### src/rtl/multicycle_ctrl.sv
// multicycle_ctrl: Moore sequencer driving PC/IR/regfile/ALU strobes of a RISC-V multi-cycle core.
// Latency: 3..5 cycles per instruction with zero-wait memory; outputs decode from the current state.
// Backpressure: holds mem_req until mem_ready; MEM_TIMEOUT unanswered wait cycles trap the core.
module multicycle_ctrl #(
    parameter int MEM_TIMEOUT = 15,
    parameter int CNT_W       = 32
) (
    input  logic             clk,
    input  logic             reset,
    input  logic             run,
    input  logic [6:0]       opcode,
    input  logic             branch_taken,
    input  logic             mem_ready,
    output logic             mem_req,
    output logic             mem_we,
    output logic             iord,
    output logic             ir_write,
    output logic             pc_write,
    output logic [1:0]       pc_src,
    output logic [1:0]       alu_op,
    output logic             alu_src,
    output logic             reg_write,
    output logic [1:0]       mem_to_reg,
    output logic             trap,
    output logic [1:0]       trap_cause,
    output logic [CNT_W-1:0] instret,
    output logic             busy
);

    localparam logic [6:0] OP_LOAD   = 7'b0000011;
    localparam logic [6:0] OP_STORE  = 7'b0100011;
    localparam logic [6:0] OP_R      = 7'b0110011;
    localparam logic [6:0] OP_IMM    = 7'b0010011;
    localparam logic [6:0] OP_LUI    = 7'b0110111;
    localparam logic [6:0] OP_BRANCH = 7'b1100011;
    localparam logic [6:0] OP_JAL    = 7'b1101111;
    localparam logic [6:0] OP_JALR   = 7'b1100111;

    // The counter value seen during the last permitted wait cycle; one more miss trips the timeout.
    localparam logic [7:0] WAIT_LAST = 8'(MEM_TIMEOUT - 1);

    typedef enum logic [3:0] {
        S_FETCH,
        S_DECODE,
        S_MEM_ADDR,
        S_MEM_ACC,
        S_WB_MEM,
        S_EXEC,
        S_WB_ALU,
        S_BRANCH,
        S_JUMP,
        S_TRAP
    } state_t;

    state_t           state;
    state_t           state_nxt;
    logic [7:0]       wait_cnt;
    logic [1:0]       cause;
    logic [1:0]       cause_nxt;
    logic [CNT_W-1:0] ret_cnt;
    logic             retire;
    logic             wait_hit;

    assign wait_hit = (wait_cnt == WAIT_LAST);

    // State, trap cause and retired-instruction counter registers.
    always_ff @(posedge clk) begin
        if (reset) begin
            state   <= S_FETCH;
            cause   <= 2'b00;
            ret_cnt <= '0;
        end else begin
            state <= state_nxt;
            cause <= cause_nxt;
            if (retire) begin
                ret_cnt <= ret_cnt + CNT_W'(1);
            end
        end
    end

    // Memory wait counter: restarts per access, counts cycles a request goes unanswered.
    always_ff @(posedge clk) begin
        if (reset) begin
            wait_cnt <= '0;
        end else if (mem_req && mem_ready) begin
            wait_cnt <= '0;
        end else if (mem_req) begin
            wait_cnt <= wait_cnt + 8'd1;
        end else if ((state_nxt != state) &&
                     ((state_nxt == S_FETCH) || (state_nxt == S_MEM_ACC))) begin
            wait_cnt <= '0;
        end
    end

    // Next-state and Moore output decode; reset forces every output low in its own cycle.
    always_comb begin
        state_nxt  = state;
        cause_nxt  = cause;
        retire     = 1'b0;
        mem_req    = 1'b0;
        mem_we     = 1'b0;
        iord       = 1'b0;
        ir_write   = 1'b0;
        pc_write   = 1'b0;
        pc_src     = 2'b00;
        alu_op     = 2'b00;
        alu_src    = 1'b0;
        reg_write  = 1'b0;
        mem_to_reg = 2'b00;
        trap       = 1'b0;
        busy       = 1'b0;
        trap_cause = cause;
        instret    = ret_cnt;

        case (state)
            S_FETCH: begin
                mem_req = run;
                busy    = run;
                if (run) begin
                    if (mem_ready) begin
                        ir_write  = 1'b1;
                        pc_write  = 1'b1;
                        state_nxt = S_DECODE;
                    end else if (wait_hit) begin
                        state_nxt = S_TRAP;
                        cause_nxt = 2'b10;
                    end
                end
            end
            S_DECODE: begin
                busy = 1'b1;
                case (opcode)
                    OP_LOAD, OP_STORE:     state_nxt = S_MEM_ADDR;
                    OP_R, OP_IMM, OP_LUI:  state_nxt = S_EXEC;
                    OP_BRANCH:             state_nxt = S_BRANCH;
                    OP_JAL, OP_JALR:       state_nxt = S_JUMP;
                    default: begin
                        state_nxt = S_TRAP;
                        cause_nxt = 2'b01;
                    end
                endcase
            end
            S_MEM_ADDR: begin
                busy      = 1'b1;
                alu_op    = 2'b01;
                alu_src   = 1'b1;
                state_nxt = S_MEM_ACC;
            end
            S_MEM_ACC: begin
                busy    = 1'b1;
                mem_req = 1'b1;
                iord    = 1'b1;
                mem_we  = (opcode == OP_STORE);
                if (mem_ready) begin
                    if (opcode == OP_STORE) begin
                        retire    = 1'b1;
                        state_nxt = S_FETCH;
                    end else begin
                        state_nxt = S_WB_MEM;
                    end
                end else if (wait_hit) begin
                    state_nxt = S_TRAP;
                    cause_nxt = 2'b10;
                end
            end
            S_WB_MEM: begin
                busy       = 1'b1;
                reg_write  = 1'b1;
                mem_to_reg = 2'b01;
                retire     = 1'b1;
                state_nxt  = S_FETCH;
            end
            S_EXEC, S_WB_ALU: begin
                // ALU controls stay stable through write-back so the result is not disturbed.
                busy = 1'b1;
                case (opcode)
                    OP_IMM: begin
                        alu_src = 1'b1;
                        alu_op  = 2'b00;
                    end
                    OP_LUI: begin
                        alu_src = 1'b1;
                        alu_op  = 2'b11;
                    end
                    default: begin
                        alu_src = 1'b0;
                        alu_op  = 2'b10;
                    end
                endcase
                if (state == S_WB_ALU) begin
                    reg_write = 1'b1;
                    retire    = 1'b1;
                    state_nxt = S_FETCH;
                end else begin
                    state_nxt = S_WB_ALU;
                end
            end
            S_BRANCH: begin
                busy      = 1'b1;
                alu_op    = 2'b11;
                pc_src    = 2'b01;
                pc_write  = branch_taken;
                retire    = 1'b1;
                state_nxt = S_FETCH;
            end
            S_JUMP: begin
                busy       = 1'b1;
                reg_write  = 1'b1;
                mem_to_reg = 2'b10;
                pc_write   = 1'b1;
                if (opcode == OP_JALR) begin
                    pc_src  = 2'b11;
                    alu_src = 1'b1;
                    alu_op  = 2'b01;
                end else begin
                    pc_src = 2'b10;
                end
                retire    = 1'b1;
                state_nxt = S_FETCH;
            end
            S_TRAP: begin
                trap = 1'b1;
            end
            default: begin
                state_nxt = S_FETCH;
            end
        endcase

        if (reset) begin
            mem_req    = 1'b0;
            mem_we     = 1'b0;
            iord       = 1'b0;
            ir_write   = 1'b0;
            pc_write   = 1'b0;
            pc_src     = 2'b00;
            alu_op     = 2'b00;
            alu_src    = 1'b0;
            reg_write  = 1'b0;
            mem_to_reg = 2'b00;
            trap       = 1'b0;
            busy       = 1'b0;
            trap_cause = 2'b00;
            instret    = '0;
        end
    end

endmodule

### config.mk
export PLATFORM = ihp-sg13g2
export DESIGN_NAME = multicycle_ctrl
export DESIGN_NICKNAME = d
export VERILOG_FILES = /design/src/rtl/multicycle_ctrl.sv
export SDC_FILE = /design/constraint.sdc
export NUM_CORES = 1
export LEC_CHECK = 0
export ABC_AREA = 1
export BUFFER_PORTS_ARGS = -buffer_cell sg13g2_buf_4
export CORE_UTILIZATION = 51
export DETAILED_ROUTE_END_ITERATION = 7
export GPL_ROUTABILITY_DRIVEN = 1
export MAX_ROUTING_LAYER = Metal4
export PLACE_DENSITY = 0.89
export SLEW_MARGIN = 10
export SYNTH_ARGS = -nofsm -noshare
export SYNTH_HDL_FRONTEND = slang
export SYNTH_SLANG_ARGS = --single-unit
### constraint.sdc
create_clock -name clk -period 1.8 [get_ports clk]
set_clock_uncertainty 0.15 [all_clocks]
set_input_delay 0 -clock clk [delete_from_list [all_inputs] [get_ports clk]]
set_output_delay 0 -clock clk [all_outputs]
set_load 0.005 [all_outputs]
=== After elaboration in Yosys (flattened, before gate mapping) ===
Cells that the tools add are included.
W data, S select, Z words.

* Add/subtract/negate cells: 2
* Multiplexer cells: 52
* Reductions and logical operators: 18
* Eq/ne operators: 22

{| class="wikitable"
|+ Operators by type and width
! kind !! number
|-
| $add A32 B1 Y32 const B || 1
|-
| $mux W32 || 1
|-
| $pmux W4 S6 || 1
|-
| $mux W1 || 22
|-
| $eq A7 B6 Y1 const B || 3
|-
| $eq A7 B7 Y1 const B || 3
|-
| $eq A4 B3 Y1 const B || 4
|-
| $mux W2 || 8
|-
| $mux W4 || 4
|-
| $mux W8 || 2
|-
| $pmux W4 S4 || 1
|-
| $reduce_or A8 Y1 || 2
|-
| $eq A4 B2 Y1 const B || 3
|-
| $pmux W2 S2 || 3
|-
| $reduce_or A2 Y1 || 6
|-
| $pmux W1 S3 || 3
|-
| $add A8 B1 Y8 const B || 1
|-
| $eq A4 B4 Y1 const B || 2
|-
| $eq A8 B4 Y1 const B || 1
|-
| $logic_not A4 Y1 || 2
|-
| $pmux W2 S4 || 1
|-
| $eq A7 B2 Y1 const B || 1
|-
| $eq A7 B5 Y1 const B || 1
|-
| $mux W3 || 2
|-
| 11 further kinds || 16
|}

* Word-level logic and storage cells: 98
* Output and inout port bits: 49
* Register bits: 46

=== Depth between registers and ports, before layout ===
Gate-level depths: netlist of run 1.

* Word-level depth: 10
* Mapped depth: 16
* Depth with buffers taken out: 16

=== Least setup slack after synthesis of run 1 ===
Ideal clock, no wire load.

* Path kind: register to register
* From: register state[2]
* To: register ret_cnt[30]
* Cell stages (with the launch flop): 13
* Path buffers: 0
* Slack: 0.126 ns
* Data required time: 1.532 ns
* Arrival time: 1.406 ns
* Cell sequence: dfrbpq_1 > nor2_2 > nand3_1 > nor2_2 > nand3_1 > nand2_2 > nand4_1 > nor3_2 > nand3_1 > nor3_2 > nand3_1 > nand2_1 > nor2_1

* Longest elaborated chain between the ends: 3

{| class="wikitable"
|+ RTL lines
! what !! line !! RTL
|-
| from (decl) || 55 || <nowiki>state_t state;</nowiki>
|-
| from (signal assigned) || 73 || <nowiki>state <= state_nxt;</nowiki>
|-
| $eq A4 B3 Y1 (tied with other cells) || 115 || <nowiki>case (state)</nowiki>
|-
| $reduce_or A3 Y1 (no source line) (tied with other cells) || n/a ||
|-
| $pmux W1 S3 (*) || 115 ||
|-
| to (signal assigned) || 76 || <nowiki>ret_cnt <= ret_cnt + CNT_W'(1);</nowiki>
|-
| to (decl) || 60 || <nowiki>logic [CNT_W-1:0] ret_cnt;</nowiki>
|}

Mark *: on every way between the ends. The rest lies on a longest branch, timed or not.
A chain may end at the register's enable or synchronous reset.

=== Worst setup path in the final report of run 1 ===
* From: register ret_cnt[8]
* To: register ret_cnt[28]

* Longest elaborated chain between the ends: 1

{| class="wikitable"
|+ RTL lines
! what !! line
|-
| $add A32 B1 Y32 || 76
|}

No other way between the ends.

==> metrics.yaml, run 1 <==
run_status:
  status: "finished, violations left"
  violations: "negative setup slack"
setup_path:
  crit_chain: "inv_1, nor4_2, nand2_1, nor2_1, nand4_1, nor3_2, nand3_1, buf_4, buf_1, inv_1, a21oi_1, nor3_1"
  end_kind: "flip-flop"
  worst-path-buf-inv: 4
  crit_fanout: 3
  crit_slowest_cell: "dfrbpq_1"
  cp.required_ns: 1.75
  cpLargestDelayFamily: "simple AND/OR/NAND/NOR gates"
  cp_common_cell: "inv_1"
  cp_slowest_stage_delay_ns: 0.21
  critPathLaunch: "ret_cnt[8]"
  crit_type: "flip-flop to flip-flop"
  r2r-start: "ret_cnt[8]"
  arrival_ns: 1.83
  startpoint_type: "flip-flop"
cells_and_area:
  final_cell_mix: "nor2_1, inv_1, buf_4"
  stdcell_count: 598
  antenna_cells: 0
  areaGrowthSynthToFinish_pct: 34.8
  final_common_cell: "nor2_1"
  n_fill_cell: 457
  final_cell_area_sq_um: 7160
  layout.nets: 610
  drive_gt1_share_pct: 19.4
floorplan:
  die_w_um: 137
  core_sq_um: 10000
  fp.dieH_um: 137
  rows: 26
  start_util_pct: 53.1
  io_pins: 61
  nWellTaps: 0
  dieArea_sq_um: 18800
sta:
  fin_crit_ns: 1.88
  slew_violations: 0
  fanout_violations: 0
  setup_viol: 10
  hold_viol_final: 0
  max_freq_mhz: 533
  worst_slew_pin_slew_ns: 0.314
  rsz0062_at_grt: "yes"
  fin_crit_sh_pct: 104
  maxSlewHeadroom_pct: 87.5
  setup_slack_ns: -0.0755
detailed_routing:
  viasPerCell: 5.72
  wl_metal4_um: 1060
  ant_nets: 0
  routed_wl_um: 12500
  vias: 3420
  wl_metal2_um: 6730
  dr_wl_metal3_um: 4710
  drt_drc_violations_left: 0
  avgRoutedWirePerCell_um: 20.9
  drt_pass1_iterations: 5
  drt_iter0_markers: 474
clock_tree:
  cts_sinks: 46
  cts_buffers: 9
  cts_root_buf: "buf_4"
  htreeDepth: 3
  clock_latency_ns: 0.23
  cts_buffer_depth: 2
  cts_tree: "built"
  cts.clk_slew.worst_paths_ns: 0.05
pwr:
  intPower_uw: 1650
  p_leak_uw: 0.222
  sw_frac_of_total_pct: 17.5
  p_per_area_nw_per_um2: 279
  clkPwrFrac_pct: 20.6
  power_frac_seq_pct: 70.1
  p_sw_uw: 350
  share_comb_of_total_power_pct: 9.3
  peakVddDrop_v: 0.00339
  p_total_uw: 2000
yosys:
  synth_area_per_cell_sq_um: 12.3
  ys_ff_latch: 46
  synth_seq_area_share_pct: 42.4
  synthCells: 433
  synth_area_sq_um: 5310
  yosys.cell_types.count: 23
  ys.warnings.count: 1
placement:
  place_congestion: 0.650
  dp_hpwl_um: 9150
  port_buffers: 60
  dpl-instance-area_sq_um: 6620
  dp_cells: 554
min_path:
  hold_path_class: "input port to flip-flop"
  hp-start: "mem_ready"
grt:
  grt_pass1_vias: 2998
  grt_pass1_wl_um: 18300
  grt_overflow: 0
  track_usage_pct: 11.6
  grt_max_degree: 9
  antenna_found_initial: 0
job:
  cap_violations: 0
==> worst min-delay path, stage by stage <==
cell	delay (ns)
buf_4	0.06
nor2_1	0.08
a21oi_1	0.10
inv_1	0.03
nor3_1	0.03
nor2_1	0.05
==> state kept, by name, summed over array words and instances, names as in the netlist <==
name,flops
cause,2
ret_cnt,32
state,4
wait_cnt,8
==> through the flow <==
stage          hold WS, ns  setup TNS (ns)  setup slack (ns)  util [%]
2_1_floorplan      -0.0281               0             0.126         -
3_3_place_gp        0.0327               0            0.0389      66.2
3_5_place_dp        0.0343          -0.177           -0.0965      66.2
4_1_cts             0.0209        -0.00339          -0.00339      68.6
5_1_grt             0.0522           -2.14            -0.180      71.6
6_report            0.0351          -0.564           -0.0755      71.6
==> power groups by stage <==
stage | clock, uW | sequential, uW | combinational (uW)
after CTS | 420 | 1400 | 168
final | 413 | 1400 | 185
after global placement | 0 | 1420 | 160
after detailed placement | 0 | 1420 | 164
after global routing | 460 | 1400 | 208
after floorplan | 0 | 1420 | 101
==> cell families (layout without fill, tap and decap cells) <==
logic type | Yosys count | count (layout) | synth area share (%)
compound gates | 37 | 37 | 6.32
buf+inv | 86 | 206 | 9.22
flops | 46 | 46 | 42.4
other cells | 1 | 46 | 0.137
simple gates | 263 | 263 | 41.9
==> worst paths after layout <==
path | end | slack, ns | cells after the start
setup / recovery | ret_cnt[28] | -0.08 | 12
hold / removal | state[1] | 0.04 | 6
setup reg to reg | ret_cnt[28] | -0.08 | 12
hold reg to reg | ret_cnt[17] | 0.16 | 2
==> area by class of cell <==
type / count / area [sq um] / share of cell area [%]
Inverter: 76 / 423 / 5.91
Timing Repair Buffer: 119 / 1330 / 18.6
Clock buffer: 9 / 131 / 1.83
Clock inverter: 2 / 10.9 / 0.152
Multi-Input combinational cell: 300 / 2670 / 37.3
Sequential cell: 46 / 2260 / 31.6
Tie cell: 46 / 334 / 4.66
==> per-layer routing <==
layer	GRT usage, %	share of wire, %
Metal2	22.7	54
Metal3	11.5	38
Metal4	0.563	8.5
Metal5	-	0
==> synthesized netlist by cell type <==
cell type	count	area share, %
inv_1	74	7.6
and2_1	2	0.34
nor4_1	7	1.4
nor4_2	1	0.41
and3_1	1	0.24
nand2_1	44	6.0
nor3_2	5	1.5
buf_1	10	1.4
a21oi_1	26	4.4
nor2_2	4	0.82
nand3b_1	1	0.24
nor2_1	98	13
tiehi	1	0.14
nor2b_1	13	2.2
nor3_1	47	8.0
nand3_1	28	4.8
o21ai_1	11	1.9
nand2_2	3	0.61
dfrbpq_1	46	42
nand4_1	5	1.0
nand2b_1	3	0.51
nand2b_2	1	0.27
inv_2	2	0.27
==> repair_timing <==
item,in CTS,in global routing
pin swaps,4,20
setup buffers,5,26
gates resized for setup,4,26
endpoints found under the setup margin,6,24
hold buffers,2,0
endpoints found under the hold margin,20,0
Power figures use the tool's default switching activity.
==> inputs of run 2 (changes only) <==
Settings changed: ABC_AREA 1 to unset, CORE_UTILIZATION 51 to 52, PLACE_DENSITY 0.89 to 0.9.
==> run 2 against run 1 <==
The run now ends clean. Synthesized cell count decreased by 12%. Global-route usage decreased by 0.39 points. Sequential power about the same. Die area increased by 1.6%. Clock-buffer cell count unchanged. Register-to-register slack improved by 0.15 ns. Critical path depth decreased by 4. Utilization decreased by 0.92 points. Non-clock buffer count decreased by 10. Highest routed layer unchanged.
==> metrics.yaml, run 2 <==
cells_and_area:
  seqCellArea_sq_um: 2260  # -0.16%
  multi_input_area_sq_um: 3010  # +13%
  final_common_cell: "buf_4"
  areaGrowthSynthToFinish_pct: 28.9
  final_cell_mix: "buf_4, nor2_1, tiehi"
  largestRegisters: "ret_cnt (32), wait_cnt (8), state (4)"
  layout.nets: 538  # -12%
  largest_reg_flops: 32  # unchanged
  n_fill_cell: 509  # +11%
  top_register: "ret_cnt"
  stdcell_count: 526  # -12%
  drive_gt1_share_pct: 17.7  # -1.7 points
  antenna_cells: 0  # unchanged
floorplan:
  nWellTaps: 0  # unchanged
  io_pins: 61  # unchanged
  start_util_pct: 54.8  # +1.7 points
  die_w_um: 138  # +0.80%
  rows: 26  # unchanged
  dieArea_sq_um: 19100  # +1.6%
  fp.dieH_um: 138  # +0.80%
  core_sq_um: 10100  # +0.94%
setup_path:
  startpoint_type: "flip-flop"
  cp.required_ns: 1.76  # about the same
  reg2reg_depth: 8  # -4
  arrival_ns: 1.69  # -0.14 ns
  crit_fanout: 7  # +4
  end_kind: "flip-flop"
  crit_type: "flip-flop to flip-flop"
sta:
  max_freq_mhz: 579  # +8.5%
  hold_viol_final: 0  # unchanged
  fin_crit_ns: 1.73  # -0.147 ns
  maxSlewHeadroom_pct: 89.3  # +1.8 points
  worst_slew_pin_slew_ns: 0.268  # -0.0461 ns
  setup_viol: 0  # -10
  fin_crit_sh_pct: 96.0  # -8.2 points
  fanout_violations: 0  # unchanged
  slew_violations: 0  # unchanged
yosys:
  synth_area_per_cell_sq_um: 14.6  # +19%
  synthMostInstantiatedCell: "nor2_1"
  synthFlopType: "dfrbpq_1"
  synthTopCellsByCount: "nor2_1, dfrbpq_1, nor2b_1, a21oi_1, nand2_1"
  synth_area_leaders: "dfrbpq_1, nor2_1, nor2b_1"
  ys_ff_latch: 46  # unchanged
  yosysTopAreaCell: "dfrbpq_1"
  ys.warnings.count: 1  # unchanged
  synth_area_sq_um: 5530  # +4.2%
  synth_seq_area_share_pct: 40.7  # -1.7 points
  synthCells: 379  # -12%
  yosysTopAreaCellShare_pct: 40.7  # -1.7 points
  yosys.cell_types.count: 36  # +57%
pwr:
  p_total_uw: 2020  # +0.77%
  p_leak_uw: 0.224  # +0.91%
  p_per_area_nw_per_um2: 283  # +1.1%
  peakVddDrop_v: 0.00325  # -4.1%
placement:
  place_congestion: 0.642  # -1.2%
  dp_hpwl_um: 8910  # -2.6%
  dp_cells: 502  # -9.4%
  port_buffers: 60  # unchanged
clock_tree:
  cts.clk_slew.worst_paths_ns: 0.05  # about the same
  cts_buffer_depth: 2  # unchanged
  cts_tree: "built"
  cts_sinks: 46  # unchanged
  cts_buffers: 9  # unchanged
  htreeDepth: 3  # unchanged
  cts_root_buf: "buf_4"
  clock_latency_ns: 0.23  # about the same
detailed_routing:
  avgRoutedWirePerCell_um: 21.6  # +3.4%
  routed_wl_um: 11400  # -9.0%
  ant_nets: 0  # unchanged
  vias: 3030  # -11%
  drt_drc_violations_left: 0  # unchanged
  wl_metal2_um: 6510  # -3.2%
  drt_pass1_iterations: 4  # -1
  viasPerCell: 5.76  # +0.72%
  wl_metal4_um: 305  # -71%
  drt_iter0_markers: 237  # -50%
  dr_wl_metal3_um: 4550  # -3.4%
min_path:
  hold_path_depth: 5  # -1
  hold_path_class: "input port to flip-flop"
grt:
  track_usage_pct: 11.2  # -0.39 points
  grt_pass1_wl_um: 17900  # -2.1%
  grt_pass1_vias: 2931  # -2.2%
  grt_overflow: 0  # unchanged
  antenna_found_initial: 0  # unchanged
  grt_max_degree: 9  # unchanged
job:
  cap_violations: 0  # unchanged
run_status:
  status: "finished clean"
==> run 2: final timing paths <==
kind	from	slack (ns)	endpoint
hold / removal	opcode[1]	0.04	state[3]
hold reg to reg	cause[1]	0.16	cause[1]
setup reg to reg	state[2]	0.07	ret_cnt[29]
setup / recovery	state[2]	0.07	ret_cnt[29]
==> run 2: area by class of cell <==
cell class / instances / area share, %
inverters: 16 / 1.22
tie cells: 46 / 4.68
clock inverters: 2 / 0.153
flip-flops and latches: 46 / 31.7
repair buffers: 109 / 18.3
multi-input cells: 298 / 42.2
clock buffers: 9 / 1.83
==> run 2: per-stage QoR <==
stage / setup TNS, ns / setup slack [ns] / hold slack, ns / area, sq um / util [%]
2_1_floorplan: 0 / 0.153 / -0.0673 / 5860 / -
3_3_place_gp: 0 / 0.153 / 0.0109 / 6820 / 67.6
3_5_place_dp: 0 / 0.0843 / 0.0160 / 6820 / 67.6
4_1_cts: 0 / 0.0597 / 0.0387 / 7030 / 69.6
5_1_grt: -0.0179 / -0.0179 / 0.0537 / 7130 / 70.7
6_report: 0 / 0.0715 / 0.0436 / 7130 / 70.7
==> run 2: layer usage <==
layer | share of wire, % | up-vias | track usage, %
Metal1 | - | 1574 | -
Metal2 | 57 | 1371 | 22.2
Metal3 | 40 | 85 | 11.3
Metal4 | 2.7 | 0 | 0
Metal5 | 0 | - | -
==> run 2: power breakdown <==
part	switching, uW	internal [uW]
Sequential	7.41	1390
Combinational	112	86.9
Clock	229	187
==> run 2: repair_timing <==
action | in CTS | in global routing
endpoints found under the hold margin | 10 | 0
setup buffers | 0 | 9
resized for setup | 0 | 6
hold buffers | 4 | 0
endpoints found under the setup margin | 0 | 19
==> run 2: worst max-delay path: stages, from the launching register on <==
cell      delay [ns]
dfrbpq_1        0.22
nand2b_1        0.15
o21ai_1         0.17
a221oi_1        0.12
buf_2           0.16
or3_1           0.22
nor4_1          0.23
xnor2_1         0.14
nor2_1          0.05
==> run 2: cells by family (layout without fill, tap and decap cells) <==
family	after synthesis	count (layout)	share of synthesized area [%]
flops	46	46	40.7
other cells	1	46	0.131
simple gates	210	210	35.4
mux	1	1	0.328
buf+inv	34	136	4.99
xor+xnor	30	30	7.87
compound gates	57	57	10.5
==> inputs of run 3 (changes only) <==
Settings changed: PLACE_DENSITY 0.9 to unset, PLACE_DENSITY_LB_ADDON set to 0.25.
==> run 3 against run 2 <==
Hold slack got worse by 0.026 ns. Wire length down 4.5%. Worst setup slack worse by 0.035 ns.
==> metrics.yaml, run 3 (synthesis gave the netlist of run 2 again) <==
detailed_routing:
  viasPerCell: 5.64  # -2.1%
  routed_wl_um: 10900  # -4.5%
  drt_drc_violations_left: 0  # unchanged
  drt_pass1_iterations: 4  # unchanged
  drt_iter0_markers: 255  # +7.6%
  ant_nets: 0  # unchanged
  avgRoutedWirePerCell_um: 20.4  # -5.4%
  vias: 2994  # -1.2%
setup_path:
  crit_fanout: 7  # unchanged
  crit_type: "input port to flip-flop"
  end_kind: "flip-flop"
  startpoint_type: "input port"
  cpLargestDelayFamily: "simple AND/OR/NAND/NOR gates"
  cp_slowest_stage_delay_ns: 0.36  # +0.13 ns
  reg2reg_to: "ret_cnt[15]"
  crit_chain: "dlygate4sd3_1, buf_4, nand2b_2, nor4_2, a221oi_1, buf_4, nor4_2, nand4_1, xor2_1, nor2_1"
  cp.required_ns: 1.75  # about the same
  r2r_setup_slack_ns: 0.08  # about the same
  crit_slowest_cell: "dlygate4sd3_1"
  arrival_ns: 1.72  # +0.03 ns
  r2r-start: "state[1]"
  reg2reg_depth: 8  # unchanged
  worst-path-buf-inv: 3  # +2
run_status:
  status: "finished clean"
clock_tree:
  cts_buffer_depth: 2  # unchanged
  cts_root_buf: "buf_4"
  cts_sinks: 46  # unchanged
  htreeDepth: 3  # unchanged
  cts_buffers: 9  # unchanged
  cts_tree: "built"
  clock_latency_ns: 0.22  # about the same
  cts.clk_slew.worst_paths_ns: 0.05  # about the same
cells_and_area:
  final_cell_mix: "buf_4, nor2_1, tiehi"
  layout.nets: 543  # +0.93%
  drive_gt1_share_pct: 18.5  # +0.78 points
  final_util_pct: 71.2  # +0.59 points
  largest_reg_flops: 32  # unchanged
  seqCellArea_sq_um: 2260  # about the same
  n_fill_cell: 513  # +0.79%
  multi_input_area_sq_um: 3030  # +0.66%
  top_register: "ret_cnt"
  largestRegisters: "ret_cnt (32), wait_cnt (8), state (4)"
  areaGrowthSynthToFinish_pct: 30.0
  final_common_cell: "buf_4"
  stdcell_count: 531  # +0.95%
  antenna_cells: 0  # unchanged
  final_cell_area_sq_um: 7190  # +0.84%
sta:
  worst_slew_pin_slew_ns: 0.332  # +0.0635 ns
  slew_violations: 0  # unchanged
  rsz0062_at_grt: "yes"
  hold_ws_ns: 0.0172  # -0.0263 ns
  setup_viol: 0  # unchanged
  fin_crit_ns: 1.76  # +0.0354 ns
  max_freq_mhz: 567  # -2.0%
  fin_crit_sh_pct: 98.0  # +2.0 points
  hold_viol_final: 0  # unchanged
  maxSlewHeadroom_pct: 86.8  # -2.5 points
  setup_slack_ns: 0.0361  # -0.0354 ns
  fanout_violations: 0  # unchanged
grt:
  grt.busiest_layer: "Metal2"
  grt_pass1_wl_um: 17900  # about the same
  antenna_found_initial: 0  # unchanged
  track_usage_pct: 11.1  # -0.12 points
  grt_max_degree: 9  # unchanged
  grt_pass1_vias: 3038  # +3.7%
  metal3_usage_pct: 10.8  # -0.47 points
  grt_overflow: 0  # unchanged
  grt_util_metal4_pct: 0  # unchanged
  use_metal2_pct: 22.4  # +0.24 points
pwr:
  peakVddDrop_v: 0.00253  # -22%
  p_leak_uw: 0.217  # -3.2%
  p_per_area_nw_per_um2: 280  # -0.99%
floorplan:
  die_w_um: 138  # unchanged
  core_sq_um: 10100  # unchanged
  rows: 26  # unchanged
  dieArea_sq_um: 19100  # unchanged
  fp.dieH_um: 138  # unchanged
  io_pins: 61  # unchanged
  start_util_pct: 54.8  # unchanged
  nWellTaps: 0  # unchanged
placement:
  pre_cts_ws_ns: 0.0636  # -0.0207 ns
  dpl-instance-area_sq_um: 6820  # about the same
  dp_hpwl_um: 8430  # -5.4%
  port_buffers: 60  # unchanged
  dp_cells: 501  # -0.20%
  place_congestion: 0.662  # +3.2%
min_path:
  hp-start: "run"
  hold_path_class: "input port to flip-flop"
  hold_path_depth: 5  # unchanged
  min_to: "cause[1]"
job:
  cap_violations: 0  # unchanged
run 3: cell count changes in the layout (fill, tap and decap cells not counted), sizes merged:
cell	before	now
dlygate4sd3	4	5
buf	114	118
run 3: power by group:
group / total, uW / internal, uW / switching [uW]
clock network: 410 / 187 / 222
registers: 1400 / 1390 / 7.44
logic: 203 / 88.8 / 114
run 3: layer usage:
metal   routed length (um)  vias to the layer above
Metal5                   0                        -
Metal4                 376                        0
Metal3                4390                       75
Metal2                6090                     1325
Metal1                   -                     1594
run 3: final cells by class:
type                       count  share of cell area (%)
clock buffer                   9                    1.82
clock inverter                 2                   0.151
inverter                      16                    1.21
multi-input combinational    298                    42.1
sequential                    46                    31.4
tie                           46                    4.64
timing repair buffer         114                    18.6
run 3: worst min-delay path, delay by kind of cell:
family	cells	cell delay (ns)
AND/OR/NAND/NOR	3	0.18
AO/OA/AOI/OAI	1	0.09
buffers and inverters	1	0.08
run 3: metrics by stage:
stage	total power (uW)	TNS (ns)
final	2010	0
after global routing	2090	-0.0574
after CTS	2020	0
after detailed placement	1610	0
after global placement	1610	0
after floorplan	1530	0
run 3: worst max-delay path by stage:
| stage | from | end | cells after the start |
|---|---|---|---|
| 2_1_floorplan | ret_cnt[3] | ret_cnt[31] | 8 |
| 3_3_place_gp | ret_cnt[3] | ret_cnt[29] | 8 |
| 3_5_place_dp | state[3] | ret_cnt[15] | 8 |
| 4_1_cts | opcode[4] | ret_cnt[15] | 10 |
| 5_1_grt | opcode[4] | ret_cnt[15] | 10 |
| 6_report | opcode[4] | ret_cnt[15] | 10 |
run 3: timing repair:
| action | 4_1_cts | 5_1_grt |
|---|---|---|
| setup endpoints to repair | 1 | 15 |
| resized for setup | 0 | 11 |
| pin swaps | 1 | 10 |
| hold buffers | 5 | 0 |
| setup buffers | 0 | 14 |
| endpoints found under the hold margin | 3 | 0 |
